$ cat config.mk
export PLATFORM = ihp-sg13g2
export DESIGN_NAME = inj_sched
export DESIGN_NICKNAME = d
export VERILOG_FILES = /design/src/rtl/inj_sched_pkg.sv /design/src/rtl/inj_skid_fifo.sv /design/src/rtl/inj_sched.sv
export SDC_FILE = /design/constraint.sdc
export NUM_CORES = 1
export LEC_CHECK = 0
export ABC_AREA = 1
export BUFFER_PORTS_ARGS = -buffer_cell sg13g2_buf_2
export CORE_MARGIN = 24
export CORE_UTILIZATION = 42
export DETAILED_ROUTE_END_ITERATION = 7
export PLACE_DENSITY_LB_ADDON = 0.25
export SLEW_MARGIN = 15
export SYNTH_ARGS = -nofsm -noshare
export SYNTH_HDL_FRONTEND = slang
export SYNTH_SLANG_ARGS = --single-unit
$ cat constraint.sdc
create_clock -name clk -period 1.3 [get_ports clk]
set_clock_uncertainty 0.05 [all_clocks]
set_input_delay 0.195 -clock clk [delete_from_list [all_inputs] [get_ports clk]]
set_output_delay 0.195 -clock clk [all_outputs]
set_load 0.005 [all_outputs]
$ cat src/rtl/inj_sched_pkg.sv
// Shared types and helpers for the injection scheduler.
// The state encoding, default flit width and node-index width helper live here.
package inj_sched_pkg;

  typedef enum logic [1:0] {
    IDLE   = 2'd0,
    STREAM = 2'd1,
    GAP    = 2'd2,
    FINISH = 2'd3
  } state_t;

  localparam int FLIT_W_DEF = 20;

  // Width of a node index; a single node still needs one bit.
  function automatic int node_idx_w(input int n);
    return (n > 1) ? $clog2(n) : 1;
  endfunction

endpackage

$ cat src/rtl/inj_skid_fifo.sv
// Two-entry skid FIFO between the dataout buffers and the injection port.
// The head entry is always presented on dout. Push and pop may happen in the
// same cycle. A push into a full FIFO with no pop is dropped.
module inj_skid_fifo
  import inj_sched_pkg::*;
#(
  parameter int FLIT_W = FLIT_W_DEF
) (
  input  logic              clk,
  input  logic              rst,
  input  logic              push,
  input  logic [FLIT_W-1:0] din,
  input  logic              pop,
  output logic [FLIT_W-1:0] dout,
  output logic [1:0]        count
);

  logic [FLIT_W-1:0] head_q, head_d, tail_q, tail_d;
  logic [1:0]        cnt_q, cnt_d;
  logic              pop_ok, push_ok;

  // Next-state for the two slots and the occupancy.
  always_comb begin
    pop_ok  = pop && (cnt_q != 2'd0);
    push_ok = push && ((cnt_q != 2'd2) || pop_ok);
    head_d  = head_q;
    tail_d  = tail_q;
    cnt_d   = cnt_q;
    unique case ({push_ok, pop_ok})
      2'b10: begin
        if (cnt_q == 2'd0) head_d = din;
        else               tail_d = din;
        cnt_d = cnt_q + 2'd1;
      end
      2'b01: begin
        head_d = tail_q;
        cnt_d  = cnt_q - 2'd1;
      end
      2'b11: begin
        if (cnt_q == 2'd1) begin
          head_d = din;
        end else begin
          head_d = tail_q;
          tail_d = din;
        end
      end
      default: ;
    endcase
  end

  // Slot and occupancy registers.
  always_ff @(posedge clk or negedge rst) begin
    if (!rst) begin
      head_q <= '0;
      tail_q <= '0;
      cnt_q  <= 2'd0;
    end else begin
      head_q <= head_d;
      tail_q <= tail_d;
      cnt_q  <= cnt_d;
    end
  end

  assign dout  = head_q;
  assign count = cnt_q;

endmodule

$ cat src/rtl/inj_sched.sv
// Injection scheduler: walks the selected dataout buffers in ascending node
// order, enables one at a time and merges their flits into one valid/ready
// stream through a 2-entry skid FIFO.
// Optional feature macro: INJ_SCHED_WDOG_EN (abandons a silent buffer after
// WDOG_CYCLES enabled-but-idle cycles and flags proto_err).
module inj_sched
  import inj_sched_pkg::*;
#(
  parameter int NUM_NODES     = 16,
  parameter int FLIT_W        = FLIT_W_DEF,
  parameter int WORDS_PER_BUF = 30,
  parameter int GAP_CYCLES    = 2,
  parameter int WDOG_CYCLES   = 64,
  localparam int NW           = node_idx_w(NUM_NODES)
) (
  input  logic                        clk,
  input  logic                        rst,
  input  logic                        start,
  input  logic [NUM_NODES-1:0]        node_mask,
  output logic [NUM_NODES-1:0]        buf_en,
  input  logic [NUM_NODES-1:0]        buf_valid,
  input  logic [NUM_NODES*FLIT_W-1:0] buf_data,
  output logic [FLIT_W-1:0]           flit_out,
  output logic                        flit_valid,
  input  logic                        flit_ready,
  output logic [NW-1:0]               cur_node,
  output logic                        busy,
  output logic                        done,
  output logic                        proto_err
);

  localparam int RW = $clog2(WORDS_PER_BUF + 1);
  localparam int GW = (GAP_CYCLES > 0) ? $clog2(GAP_CYCLES + 1) : 1;

  state_t                 state_q, state_d;
  logic [NUM_NODES-1:0]   mask_q, mask_d, sel_mask;
  logic [NW-1:0]          cur_q, cur_d, first_idx, next_idx;
  logic [RW-1:0]          rx_q, rx_d;
  logic [GW-1:0]          gap_q, gap_d;
  logic                   err_q, err_d;
  logic                   first_found, next_found;
  logic                   sel_v, stray, en_raw, node_end, go_next, start_acc;
  logic                   fifo_push, pop, overflow, wdog_trip;
  logic [1:0]             fifo_cnt;

`ifdef INJ_SCHED_WDOG_EN
  localparam int WW = $clog2(WDOG_CYCLES + 1);
  logic [WW-1:0] wdog_q, wdog_d;
`else
  // WDOG_CYCLES has no function without the watchdog.
  logic wdog_cfg_unused;
  assign wdog_cfg_unused = (WDOG_CYCLES > 0);
`endif

  // Lowest set bit of the incoming mask, and next set bit of the latched mask above cur.
  always_comb begin
    first_found = 1'b0;
    first_idx   = '0;
    next_found  = 1'b0;
    next_idx    = '0;
    for (int i = NUM_NODES - 1; i >= 0; i--) begin
      if (node_mask[i]) begin
        first_found = 1'b1;
        first_idx   = NW'(i);
      end
      if (mask_q[i] && (i > int'(cur_q))) begin
        next_found = 1'b1;
        next_idx   = NW'(i);
      end
    end
  end

  // FSM next-state, buffer enable, FIFO push and error detection.
  always_comb begin
    state_d   = state_q;
    mask_d    = mask_q;
    cur_d     = cur_q;
    rx_d      = rx_q;
    gap_d     = gap_q;
    err_d     = err_q;
    buf_en    = '0;
    fifo_push = 1'b0;
    done      = 1'b0;
    node_end  = 1'b0;
    go_next   = 1'b0;
    start_acc = 1'b0;
    wdog_trip = 1'b0;
`ifdef INJ_SCHED_WDOG_EN
    wdog_d    = wdog_q;
`endif
    sel_mask         = '0;
    sel_mask[cur_q]  = 1'b1;
    sel_v            = buf_valid[cur_q];
    pop              = flit_valid && flit_ready;
    // Enable only if the word arriving next cycle is guaranteed a FIFO slot.
    en_raw           = (int'(fifo_cnt) + int'(sel_v) - int'(pop)) <= 1;
    stray            = (state_q == STREAM) ? |(buf_valid & ~sel_mask) : |buf_valid;

    unique case (state_q)
      IDLE: begin
        if (start) begin
          start_acc = 1'b1;
          mask_d    = node_mask;
          rx_d      = '0;
          gap_d     = '0;
`ifdef INJ_SCHED_WDOG_EN
          wdog_d    = '0;
`endif
          cur_d     = first_found ? first_idx : '0;
          state_d   = first_found ? STREAM : FINISH;
        end
      end
      STREAM: begin
        fifo_push = sel_v;
        if (sel_v) begin
          rx_d = rx_q + RW'(1);
          if (rx_q == RW'(WORDS_PER_BUF - 1)) node_end = 1'b1;
        end
`ifdef INJ_SCHED_WDOG_EN
        if (wdog_q == WW'(WDOG_CYCLES)) begin
          wdog_trip = 1'b1;
          node_end  = 1'b1;
        end else if (sel_v) begin
          wdog_d = '0;
        end else if (en_raw) begin
          wdog_d = wdog_q + WW'(1);
        end
`endif
        buf_en = (en_raw && !node_end) ? sel_mask : '0;
        if (node_end) begin
          rx_d = '0;
`ifdef INJ_SCHED_WDOG_EN
          wdog_d = '0;
`endif
          if (GAP_CYCLES > 0) begin
            gap_d   = '0;
            state_d = GAP;
          end else begin
            go_next = 1'b1;
          end
        end
      end
      GAP: begin
        if (gap_q == GW'(GAP_CYCLES - 1)) go_next = 1'b1;
        else                              gap_d   = gap_q + GW'(1);
      end
      FINISH: begin
        if (fifo_cnt == 2'd0) begin
          done    = 1'b1;
          state_d = IDLE;
        end
      end
      default: state_d = IDLE;
    endcase

    if (go_next) begin
      if (next_found) begin
        cur_d   = next_idx;
        state_d = STREAM;
      end else begin
        state_d = FINISH;
      end
    end

    overflow = fifo_push && (fifo_cnt == 2'd2) && !pop;
    if (start_acc) err_d = 1'b0;
    if (stray || overflow || wdog_trip) err_d = 1'b1;
  end

  // Control registers.
  always_ff @(posedge clk or negedge rst) begin
    if (!rst) begin
      state_q <= IDLE;
      mask_q  <= '0;
      cur_q   <= '0;
      rx_q    <= '0;
      gap_q   <= '0;
      err_q   <= 1'b0;
    end else begin
      state_q <= state_d;
      mask_q  <= mask_d;
      cur_q   <= cur_d;
      rx_q    <= rx_d;
      gap_q   <= gap_d;
      err_q   <= err_d;
    end
  end

`ifdef INJ_SCHED_WDOG_EN
  // Watchdog counter of enabled cycles without a word.
  always_ff @(posedge clk or negedge rst) begin
    if (!rst) wdog_q <= '0;
    else      wdog_q <= wdog_d;
  end
`endif

  inj_skid_fifo #(.FLIT_W(FLIT_W)) u_fifo (
    .clk   (clk),
    .rst   (rst),
    .push  (fifo_push),
    .din   (buf_data[cur_q*FLIT_W +: FLIT_W]),
    .pop   (pop),
    .dout  (flit_out),
    .count (fifo_cnt)
  );

  assign flit_valid = (fifo_cnt != 2'd0);
  assign cur_node   = cur_q;
  assign busy       = (state_q != IDLE);
  assign proto_err  = err_q;

endmodule

# Word level (Yosys, flattened, before mapping)
# Cells that the tools add are included.
# Widths: inputs -> output; s select.
# totals
ff_bits	72
latch_bits	0
ram_bits	0
romBits	0
input_bits	356
output_inout_bits	44
elab_cells	211
mem_count	0
# classes
add_sub_neg	6
n_mul	1
div_mod_pow	0
order_cmp	18
n_eq_ne	21
n_shift	1
mux	108
bitwise_logic	2
reduce_logical	45
# ops
operator	n
$shiftx 320x10->20	1
$mux 4	36
$mux 20	4
$pmux 20 s3	1
$mux 1	46
$pmux 20 s2	1
$gt 4x4->1 const A	8
$mux 16	2
$reduce_or 16->1	2
$logic_and 1x1->1	22
$mux 2	9
$and 16x16->16	1
$gt 3x4->1 const A	4
$not 16->16	1
$mux 5	3
$pmux 2 s3	2
$reduce_bool 2->1	6
$eq 2x2->1 const B	5
$ne 2x2->1 const B	5
$pmux 5 s2	1
$ne 3x2->1 const B	3
$eq 2x1->1 const B	4
$gt 2x4->1 const A	2
$reduce_and 4->1	2
23 further kinds	31

# Depth between registers and ports, before layout
# Gate-level depths: netlist of the first run.
# logic_depth
word_depth	21
depth_mapped	21

# Hierarchy
# Synthesis of the first run repeated with hierarchy kept, for this count alone.
# unflattened
hier_cells	926
area_unflattened_um2	11458.0
# modules_own_cells
module	instances	cells_each	area_per_inst_um2
inj_sched	1	682	7718.6
inj_skid_fifo	1	244	3739.5

# Worst setup path after synthesis of the first run
# OpenSTA, ideal clock, no wires.
# synth_timing
kind	register to output
start	register cur_q[0] (netlist: cur_node[0])
end	output buf_en[0]
arrival_time_ns	1.186
t_required_ns	1.055
path_slack_ns	-0.131
path_stages_with_launch	12
path_buffers	1
path_cell_list	dfrbpq_1 inv_2 nand2_2 inv_4 a22oi_1 a21oi_1 nor3_2 nand2b_2 a21oi_1 nand2_2 buf_2 nor3_1
# synth_between
elab_chain_cells	8
word_cells_on_any_way	16
cone_classes	2 x add/sub; 3 x order compare; 8 x mux; 3 x reduce/logical
# synth_lines
item	line	source
start: declaration	inj_sched.sv:37	logic [NW-1:0] cur_q, cur_d, first_idx, next_idx;
start signal: assignment	inj_sched.sv:182	cur_q <= cur_d;
$bmux 1 s4	inj_sched.sv:93	sel_v = buf_valid[cur_q];
$mux 1 (implied by the code)	inj_sched.sv:93	
$add 2x1->3 / $mux 1 (equally long branches)	inj_sched.sv:96, inj_sched.sv:115	
$sub 3x1->4 / $mux 1 (equally long branches)	inj_sched.sv:96, inj_sched.sv:99	
$le 4x2->1 / $logic_not 1->1 (equally long branches)	inj_sched.sv:96, inj_sched.sv:129	
$logic_and 1x1->1	inj_sched.sv:129	buf_en = (en_raw && !node_end) ? sel_mask : '0;
$mux 16 *	inj_sched.sv:129	
$mux 16 *	inj_sched.sv:99	unique case (state_q)
end: declaration	inj_sched.sv:20	output logic [NUM_NODES-1:0] buf_en,
# Mark *: on every way between the ends. The rest lies on a longest branch, timed or not. The select of a mux whose other input is x is not followed.

# Final worst setup path of the first run
# layout_timing
start	register cur_q[0] (netlist: cur_node[0])
end	output buf_en[12]
# The elaborated chain is that of the path after synthesis.

==> impl_metrics.csv, run 1 <==
group,metric,value,unit
status,status,"finished with violations",
status,failed_checks,"max-fanout violations, negative setup slack",
cells_and_area,ff_latch_area,0.00349,mm²
floorplanning,dieHeight,206,µm
grt,grtUsagemetal2,34.0,%
critical_path,cp-startpoint,"cur_node[0]",
grt,track_usage,13.8,%
sta,drv_fanout,1,
sta,slew_headroom,89.4,%
cells_and_area,antenna_cells,0,
yosys,synth.net_count,1188,
drt,drt-initial-drc-count,596,
sta,post-route-min-period,1.93,ns
critical_path,start_kind,"flip-flop",
pwr,ir_worst_vdd,21.4,mV
cells_and_area,final_cell_mix,"440 x buf_2, 183 x a22oi_1, 180 x buf_1",
run,drv_cap,0,
yosys,synth_simple_gate_area_share,19.9,%
yosys,synth_xor_area_share,0.276,%
floorplanning,die_x,206,µm
yosys,synthMuxAreaShare,1.21,%
drt,dr.pass1.iters,4,
clock_network,clockBufferDepth,2,
yosys,synth_top_area_share,33.0,%
clock_network,postCtsHoldBufs,0,
floorplanning,fp-row-count,41,
placed_design,gp_congestion,0.662,
sta,final.setup.tns,-23.99,ns
yosys,yosysSeqAreaShare,33.0,%
drt,wl_metal2,22900,µm
clock_network,clkTransAtPathRegs,0.03,ns
placed_design,port_buffers,399,
yosys,syn_inst,832,
placed_design,dp_hpwl,38500,µm
pwr,pwr_density_cell,893,mW/mm²
yosys,ys_ff_latch,71,
cells_and_area,finish.utilization,70.9,%
sta,min_period_over_period,149,%
yosys,synth_cell_types,31,
cells_and_area,fin_area,0.0174,mm²
hold_path,min_from,"node_mask[15]",
floorplanning,num_io_pins,400,
cells_and_area,drive_gt1_share,40.7,%
floorplanning,initial_core_util,42.9,%
critical_path,arrival,1.69,ns
placed_design,placed_cell_area,0.0158,mm²
yosys,yosys_warnings,1,
yosys,post_synth.cell_area_avg,12.7,µm²
yosys,synth.largest_area_cell,"dfrbpq_1",
sta,setup_viol,72,
critical_path,critical_path_peak_fanout,7,
drt,wl_metal4,3110,µm
floorplanning,n_tap_cell,0,
yosys,synth_compound_area_share,35.3,%
cells_and_area,multi_input_area,0.00632,mm²
floorplanning,core,0.0245,mm²
sta,fmax,0.518,GHz
drt,antenna_left,0,
drt,wl_per_cell,31.6,µm
sta,hold_viol,0,
grt,top_usage_layer,"Metal2",
critical_path,crit_type,"reg2out",
hold_path,hp-class,"in2reg",
clock_network,cts_made_buffers,17,
yosys,synth_area_leaders,"dfrbpq_1 33%, a22oi_1 19%, a21oi_1 11%",
clock_network,htree_levels,4,
drt,viasPerCell,6.18,
drt,route.metal3.wl,20100,µm
clock_network,cts_root_buffer,"buf_8",
drt,wirelength,46200,µm
cells_and_area,fillers,1247,
drt,vias,9026,
grt,overflow,0,
clock_network,clkSinkCount,71,
sta,fin_ws,-0.631,ns
sta,rsz0062_at_grt,"true",
grt,grt_use_metal3,21.6,%
critical_path,endpoint_kind,"output pin",
grt,metal4_usage,0.898,%
grt,grt_pass1_vias,8819,
clock_network,clk_latency,0.30,ns
cells_and_area,syn_to_final_growth,65.0,%
sta,fin_hold_ws,0.0331,ns
sta,worst_pin_slew,0.265,ns
cells_and_area,nets,1804,
critical_path,r2r_start,"cur_node[0]",
floorplanning,die_area,0.0426,mm²
grt,antenna_found_initial,0,
drt,drc,0,
pwr,p_leak,586,nW
cells_and_area,final_common_cell,"buf_2",
sta,report.final.slew_viol_count,0,
clock_network,cts_tree,"built",
yosys,synth_comb_area_leader,"compound AO/OA/AOI/OAI gates",
yosys,mappedNetlistArea,0.0105,mm²
grt,grt_pass1_wl,65500,µm
grt,grt_max_degree,17,
critical_path,cp.required,1.05,ns
## logic make-up after synthesis
family | count (synthesis)
AND/OR/NAND/NOR | 245
XOR/XNOR | 2
flip-flops | 71
AO/OA/AOI/OAI | 373
multiplexers | 7
buffers and inverters | 134
## layer usage
| metal | up-vias | share of wire [%] |
|---|---|---|
| Metal2 | 4166 | 49 |
| Metal4 | 18 | 6.7 |
| Metal5 | - | 0.22 |
| Metal1 | 4362 | - |
| Metal3 | 480 | 44 |
## what timing repair did
item	4_1_cts	5_1_grt
gates resized for setup	45	45
setup buffers	32	17
hold endpoints to repair	0	0
pin swaps	27	29
setup endpoints to repair	70	73
## area by class of cell
type	count	share of cell area, %
clock inverters	9	0.282
flip-flops and latches	71	20.0
clock buffers	23	4.56
repair buffers	663	36.4
multi-input cells	627	36.4
inverters	68	2.42
## registers in the layout (all words and copies together) (netlist names)
signal and cells:
u_fifo.dout 20, u_fifo.tail_q 20, mask_q 15, rx_q 5, cur_node 4, gap_q 2, state_q 2, u_fifo.count 2
proto_err 1
## path summary, 6_finish.rpt
kind / endpoint / cells past startpoint / slack, ns
hold / removal: mask_q[15] / 3 / 0.03
max in group asynchronous: cur_node[0] / 4 / 0.57
setup reg to reg: u_fifo.dout[2] / 15 / -0.38
hold reg to reg: u_fifo.tail_q[8] / 2 / 0.24
min in group asynchronous: u_fifo.tail_q[0] / 1 / 0.10
setup / recovery: buf_en[12] / 12 / -0.63
## metrics by stage
stage	worst slack, ns	cells	total power, mW
finish	-0.631	1461	15.5
global route	-0.738	1461	16.5
CTS	-0.495	1461	15.1
detailed placement	-0.219	1399	11.8
global placement	-0.189	1398	11.7
floorplan	-0.0978	832	8.76
## critical path, stage by stage (launching register included)
cell and delay [ns]:
dfrbpq_2 0.21, inv_4 0.04, nor2_2 0.06, buf_2 0.09, a22oi_1 0.08, a21oi_1 0.09, nor3_2 0.13, nand2b_2 0.09
o21ai_1 0.13, nand2_2 0.14, buf_8 0.12, nor3_2 0.11, buf_2 0.11
## cells in the mapped netlist
cell type	number
nand4_1	4
nor3_2	1
nor2_2	7
inv_1	57
nand3_1	18
dfrbpq_1	71
mux2_1	7
buf_2	13
nand3b_1	2
nor3_1	20
a21oi_1	131
and2_1	4
nand2b_1	11
nand2_1	89
a21oi_2	1
nor4_1	22
nand2_2	7
a22oi_1	183
buf_4	9
a221oi_1	1
or4_1	4
nor2b_2	1
o21ai_1	57
buf_1	37
xnor2_1	2
nor2b_1	8
inv_4	3
nand2b_2	1
nor2_1	46
buf_8	7
inv_2	8
## report_power, final
group / internal, mW / switching (mW)
Clock: 1.91 / 0.818
Combinational: 3.80 / 4.35
Sequential: 4.28 / 0.382
Total: 9.99 / 5.55
Note: power is estimated with default switching activity, not from simulation.
==> inputs of run 2 (changes only) <==
--- a/config.mk
+++ b/config.mk
@@ -11,6 +11,7 @@
 export CORE_UTILIZATION = 42
 export DETAILED_ROUTE_END_ITERATION = 7
 export PLACE_DENSITY_LB_ADDON = 0.25
+export REMOVE_ABC_BUFFERS = 1
 export SLEW_MARGIN = 15
 export SYNTH_ARGS = -nofsm -noshare
 export SYNTH_HDL_FRONTEND = slang
==> run 2 against run 1 <==
  * The flow still finishes with violations (max-fanout violations, negative setup slack)
  * Count of clock-buffer cells in the layout decreased by 6
  * Critical endpoint is now buf_en[14]
  * Largest cell class is now non-clock buffers
  * Largest power group unchanged
  * Sequential cell count unchanged
  * Global-route usage is 0.71 points lower
==> impl_metrics.csv, run 2 (synthesis results as in run 1) <==
group,metric,value,unit
sta,drv_fanout,1,
drt,wl_metal4,2710,µm
placed_design,gp_congestion,0.677,
clock_network,cts_tree,"built",
cells_and_area,nets,1810,
critical_path,r2r_setup_slack,-0.38,ns
sta,post-route-min-period,1.94,ns
critical_path,arrival,1.69,ns
sta,min_period_over_period,149,%
floorplanning,dieHeight,206,µm
cells_and_area,finalNonFillerCells,1461,
drt,vias,8959,
sta,report.final.slew_viol_count,0,
critical_path,critical_path_peak_fanout,8,
critical_path,cp-startpoint,"cur_node[0]",
drt,route.metal3.wl,20400,µm
sta,fmax,0.517,GHz
sta,setup_viol,71,
floorplanning,n_tap_cell,0,
pwr,pwr_density_cell,895,mW/mm²
critical_path,endpoint_kind,"output pin",
pwr,ir_worst_vdd,24.3,mV
pwr,p_leak,582,nW
critical_path,crit_path_end,"buf_en[14]",
cells_and_area,final_common_cell,"buf_2",
drt,drc,0,
floorplanning,fp-row-count,41,
cells_and_area,drive_gt1_share,42.4,%
status,failed_checks,"max-fanout violations, negative setup slack",
clock_network,htree_levels,4,
critical_path,crit_type,"reg2out",
sta,fin_ws,-0.636,ns
drt,viasPerCell,6.13,
critical_path,cp.required,1.05,ns
run,drv_cap,0,
clock_network,clk_latency,0.29,ns
drt,wirelength,44900,µm
critical_path,start_kind,"flip-flop",
floorplanning,num_io_pins,400,
sta,slew_headroom,87.4,%
hold_path,min_from,"node_mask[15]",
grt,grt_pass1_wl,62600,µm
placed_design,dp_hpwl,36600,µm
sta,final.setup.tns,-25.09,ns
clock_network,clkSinkCount,71,
floorplanning,core,0.0245,mm²
pwr,total_power,16.0,mW
grt,grt_max_degree,17,
floorplanning,initial_core_util,42.9,%
cells_and_area,antenna_cells,0,
cells_and_area,syn_to_final_growth,70.0,%
floorplanning,die_area,0.0426,mm²
placed_design,post-place-ws,-0.322,ns
sta,worst_pin_slew,0.315,ns
sta,hold_viol,0,
hold_path,hp-class,"in2reg",
grt,grt_pass1_vias,8526,
grt,track_usage,13.1,%
drt,wl_per_cell,30.7,µm
drt,wl_metal2,21700,µm
sta,rsz0062_at_grt,"true",
critical_path,reg2reg_to,"u_fifo.dout[1]",
clock_network,cts_root_buffer,"buf_8",
clock_network,clkTransAtPathRegs,0.03,ns
critical_path,reg2reg_depth,16,
clock_network,clockBufferDepth,2,
status,status,"finished with violations",
floorplanning,die_x,206,µm
placed_design,port_buffers,399,
grt,antenna_found_initial,0,
drt,antenna_left,0,
grt,overflow,0,
drt,dr.pass1.iters,5,
cells_and_area,final_cell_mix,"430 x buf_2, 183 x a22oi_1, 169 x buf_1",
clock_network,cts_made_buffers,17,
critical_path,r2r_start,"cur_node[0]",
drt,drt-initial-drc-count,587,
placed_design,placed_cells,1407,
[run 2: worst min-delay path by stage]
stage	to	depth (start not counted)
3_3_place_gp	gap_q[1]	2
4_1_cts	mask_q[1]	3
2_1_floorplan	gap_q[1]	2
3_5_place_dp	u_fifo.tail_q[7]	2
5_1_grt	mask_q[1]	3
6_report	mask_q[15]	3
[run 2: critical path, stage by stage, from the launching register on]
cell      delay (ns)
dfrbpq_2        0.22
inv_4           0.04
nand2_2         0.05
inv_4           0.04
a22oi_1         0.11
a21oi_2         0.09
nor3_2          0.12
nand2b_2        0.09
o21ai_1         0.12
nand2_2         0.16
buf_8           0.14
nor3_2          0.10
buf_2           0.11
[run 2: area by class of cell]
type	count	area [µm²]
sequential	71	3490
multi-input combinational	627	6400
inverter	68	428
clock inverter	9	49.0
fill	1148	6630
timing repair buffer	669	6800
clock buffer	17	749
[run 2: layer usage]
layer   GRT usage, %  up-vias  part of all wire (%)
Metal4         0.407        2                   6.0
Metal1             -     4372                     -
Metal5             0        -                 0.071
Metal2          31.5     4142                    48
Metal3          21.4      443                    46
[run 2: what timing repair did]
item,4_1_cts,5_1_grt
setup buffers,39,14
hold buffers,0,0
setup endpoints to repair,75,78
gates resized for setup,122,39
pin swaps,60,34
[run 2: stage by stage]
step	hold WS, ns	util [%]	cell area [µm²]
floorplan	0.209	-	9860
global placement	0.223	64.5	15800
detailed placement	0.234	64.5	15800
CTS	0.0353	72.1	17700
global route	0.0456	73.0	17900
finish	0.0525	73.0	17900
[run 2: where the power goes]
group | switching, mW | internal [mW]
Clock | 0.779 | 1.86
Combinational | 4.47 | 4.29
Sequential | 0.365 | 4.28
Total | 5.62 | 10.4
==> inputs of run 3 (changes only) <==
--- a/config.mk
+++ b/config.mk
@@ -7,8 +7,8 @@
 export LEC_CHECK = 0
 export ABC_AREA = 1
 export BUFFER_PORTS_ARGS = -buffer_cell sg13g2_buf_2
-export CORE_MARGIN = 24
-export CORE_UTILIZATION = 42
+export CORE_MARGIN = 25
+export CORE_UTILIZATION = 39
 export DETAILED_ROUTE_END_ITERATION = 7
 export PLACE_DENSITY_LB_ADDON = 0.25
 export REMOVE_ABC_BUFFERS = 1
==> constraint.sdc (replaced) <==
create_clock -name clk -period 1.8 [get_ports clk]
set_clock_uncertainty 0.05 [all_clocks]
set_input_delay 0.27 -clock clk [delete_from_list [all_inputs] [get_ports clk]]
set_output_delay 0.27 -clock clk [all_outputs]
set_load 0.005 [all_outputs]
==> run 3 against run 2 <==
  * The flow still finishes with violations (max-fanout violations, negative setup slack)
  * Worst hold slack gained 0.055 ns
  * Sequential power fell by 28%
  * Total power is 38% lower
  * Sequential cell count stayed put
  * Setup slack better by 0.51 ns
  * Sequential share of layout area rose by 2.9 points
  * First-iteration DRC count fell by 5.6%
  * Cell area shrank 13%
  * Critical path type unchanged
  * Critical endpoint is now buf_en[1]
  * Largest power group unchanged
  * Highest routed layer unchanged
==> impl_metrics.csv, run 3 (synthesis results as in run 1) <==
group,metric,value,unit
critical_path,cp.required,1.48,ns
placed_design,placed_cells,1289,
critical_path,endpoint_kind,"output pin",
cells_and_area,drive_gt1_share,37.3,%
critical_path,crit_type,"reg2out",
grt,track_usage,11.8,%
floorplanning,n_tap_cell,0,
drt,antenna_left,0,
drt,wl_per_cell,32.2,µm
clock_network,clockBufferDepth,2,
clock_network,cts_root_buffer,"buf_8",
pwr,ir_worst_vdd,11.0,mV
sta,slew_headroom,86.2,%
placed_design,post-place-ws,0.00404,ns
floorplanning,initial_core_util,39.6,%
placed_design,port_buffers,399,
sta,fmax,0.520,GHz
critical_path,reg2reg_depth,10,
hold_path,holdPathStages,3,
cells_and_area,fillers,1544,
pwr,p_sw_share,36.4,%
pwr,power_frac_clock,19.3,%
grt,antenna_found_initial,0,
drt,dr.pass1.iters,5,
status,failed_checks,"max-fanout violations, negative setup slack",
cells_and_area,final_common_cell,"buf_2",
cells_and_area,syn_to_final_growth,48.3,%
sta,report.final.slew_viol_count,0,
sta,hold_viol,0,
critical_path,arrival,1.60,ns
critical_path,critical_path_peak_fanout,6,
sta,min_period_over_period,107,%
drt,vias,8131,
clock_network,clk_latency,0.29,ns
cells_and_area,antenna_cells,0,
cells_and_area,ff_latch_area,0.00349,mm²
run,drv_cap,0,
pwr,combPwrFrac,46.9,%
placed_design,dp_hpwl,36900,µm
grt,grt_pass1_wl,60100,µm
cells_and_area,final_cell_mix,"414 x buf_2, 183 x a22oi_1, 129 x a21oi_1",
pwr,p_leak,783,nW
drt,wirelength,42800,µm
drt,drc,0,
sta,worst_pin_slew,0.346,ns
grt,overflow,0,
floorplanning,num_io_pins,400,
cells_and_area,finalNonFillerCells,1332,
grt,grt_pass1_vias,8121,
placed_design,gp_congestion,0.652,
sta,setup_viol,16,
cells_and_area,fin_area,0.0156,mm²
clock_network,clkTransAtPathRegs,0.03,ns
floorplanning,die_x,214,µm
placed_design,placed_cell_area,0.0144,mm²
cells_and_area,multi_input_area,0.00616,mm²
pwr,pwr_density_cell,635,mW/mm²
floorplanning,die_area,0.0460,mm²
clock_network,clkSinkCount,71,
sta,fin_hold_ws,0.107,ns
sta,fin_ws,-0.122,ns
clock_network,htree_levels,4,
pwr,p_int,6.31,mW
drt,viasPerCell,6.10,
floorplanning,fp-row-count,43,
floorplanning,dieHeight,214,µm
pwr,seq_power_share,33.7,%
sta,post-route-min-period,1.92,ns
grt,grt_max_degree,17,
critical_path,start_kind,"flip-flop",
sta,drv_fanout,1,
drt,drt-initial-drc-count,554,
sta,rsz0062_at_grt,"true",
cells_and_area,nets,1681,
hold_path,hp-class,"in2reg",
clock_network,cts_made_buffers,17,
clock_network,cts_tree,"built",
pwr,p_switching,3.61,mW
status,status,"finished with violations",
floorplanning,core,0.0266,mm²
[run 3: changes by cell type in the layout (fill, tap and decap cells not counted), moves of 4 or more]
cell | before | now
a21oi_1 | 112 | 129
a21oi_2 | 20 | 3
buf_1 | 169 | 117
buf_16 | 28 | 16
buf_2 | 430 | 414
buf_4 | 26 | 5
buf_8 | 33 | 5
nor2_1 | 32 | 44
nor2_2 | 21 | 9
nor2b_1 | 4 | 8
nor2b_2 | 5 | 1
nor4_1 | 10 | 16
nor4_2 | 12 | 6
[run 3: final timing paths]
path / slack, ns / start / end
worst max-delay path: -0.12 / cur_node[1] / buf_en[1]
max in group asynchronous: 1.01 / rst / u_fifo.tail_q[15]
worst max register to register: 0.12 / cur_node[1] / u_fifo.dout[6]
worst min-delay path: 0.11 / node_mask[1] / mask_q[1]
min in group asynchronous: 0.21 / rst / u_fifo.tail_q[11]
worst min register to register: 0.24 / gap_q[1] / gap_q[1]
[run 3: power groups by stage]
stage	clock, mW	combinational (mW)	sequential (mW)
4_1_cts	1.95	4.52	3.35
2_1_floorplan	0	2.55	3.30
3_3_place_gp	0	4.23	3.35
6_report	1.92	4.66	3.35
3_5_place_dp	0	4.29	3.36
5_1_grt	2.01	5.14	3.40
[run 3: cell type report]
class / instances / area share, %
timing repair buffer: 540 / 30.5
sequential: 71 / 22.3
clock inverter: 9 / 0.313
clock buffer: 17 / 4.80
inverter: 68 / 2.64
multi-input combinational: 627 / 39.4
[run 3: through the flow]
| step | setup TNS [ns] | utilization (%) | power (mW) |
|---|---|---|---|
| after floorplan | -39.93 | - | 5.84 |
| after global placement | 0 | 54.2 | 7.58 |
| after detailed placement | 0 | 54.2 | 7.65 |
| after CTS | -1.78 | 58.2 | 9.81 |
| after global routing | -3.69 | 58.7 | 10.6 |
| final | -1.44 | 58.7 | 9.93 |
[run 3: repair_timing]
item | CTS | global route
pin swaps | 9 | 6
setup buffers | 14 | 10
hold buffers | 0 | 0
resized for setup | 35 | 17
setup endpoints to repair | 17 | 62
[run 3: layer usage]
metal / vias up / part of all wire, % / GRT usage, % / wire length (µm)
Metal1: 4111 / - / - / -
Metal2: 3761 / 50 / 28.6 / 21600
Metal3: 257 / 45 / 19.2 / 19400
Metal4: 2 / 4.1 / 0.386 / 1760
Metal5: - / 0.12 / 0 / 50
[run 3: worst max-delay path, cell delays in order (launching register included)]
cell and delay, ns:
dfrbpq_2 0.21, nand2_2 0.05, inv_2 0.05, a22oi_1 0.11
a21oi_2 0.09, nor3_2 0.11, nand2b_2 0.09, o21ai_1 0.13
nand2_2 0.13, buf_8 0.12, nor3_2 0.09, buf_2 0.11
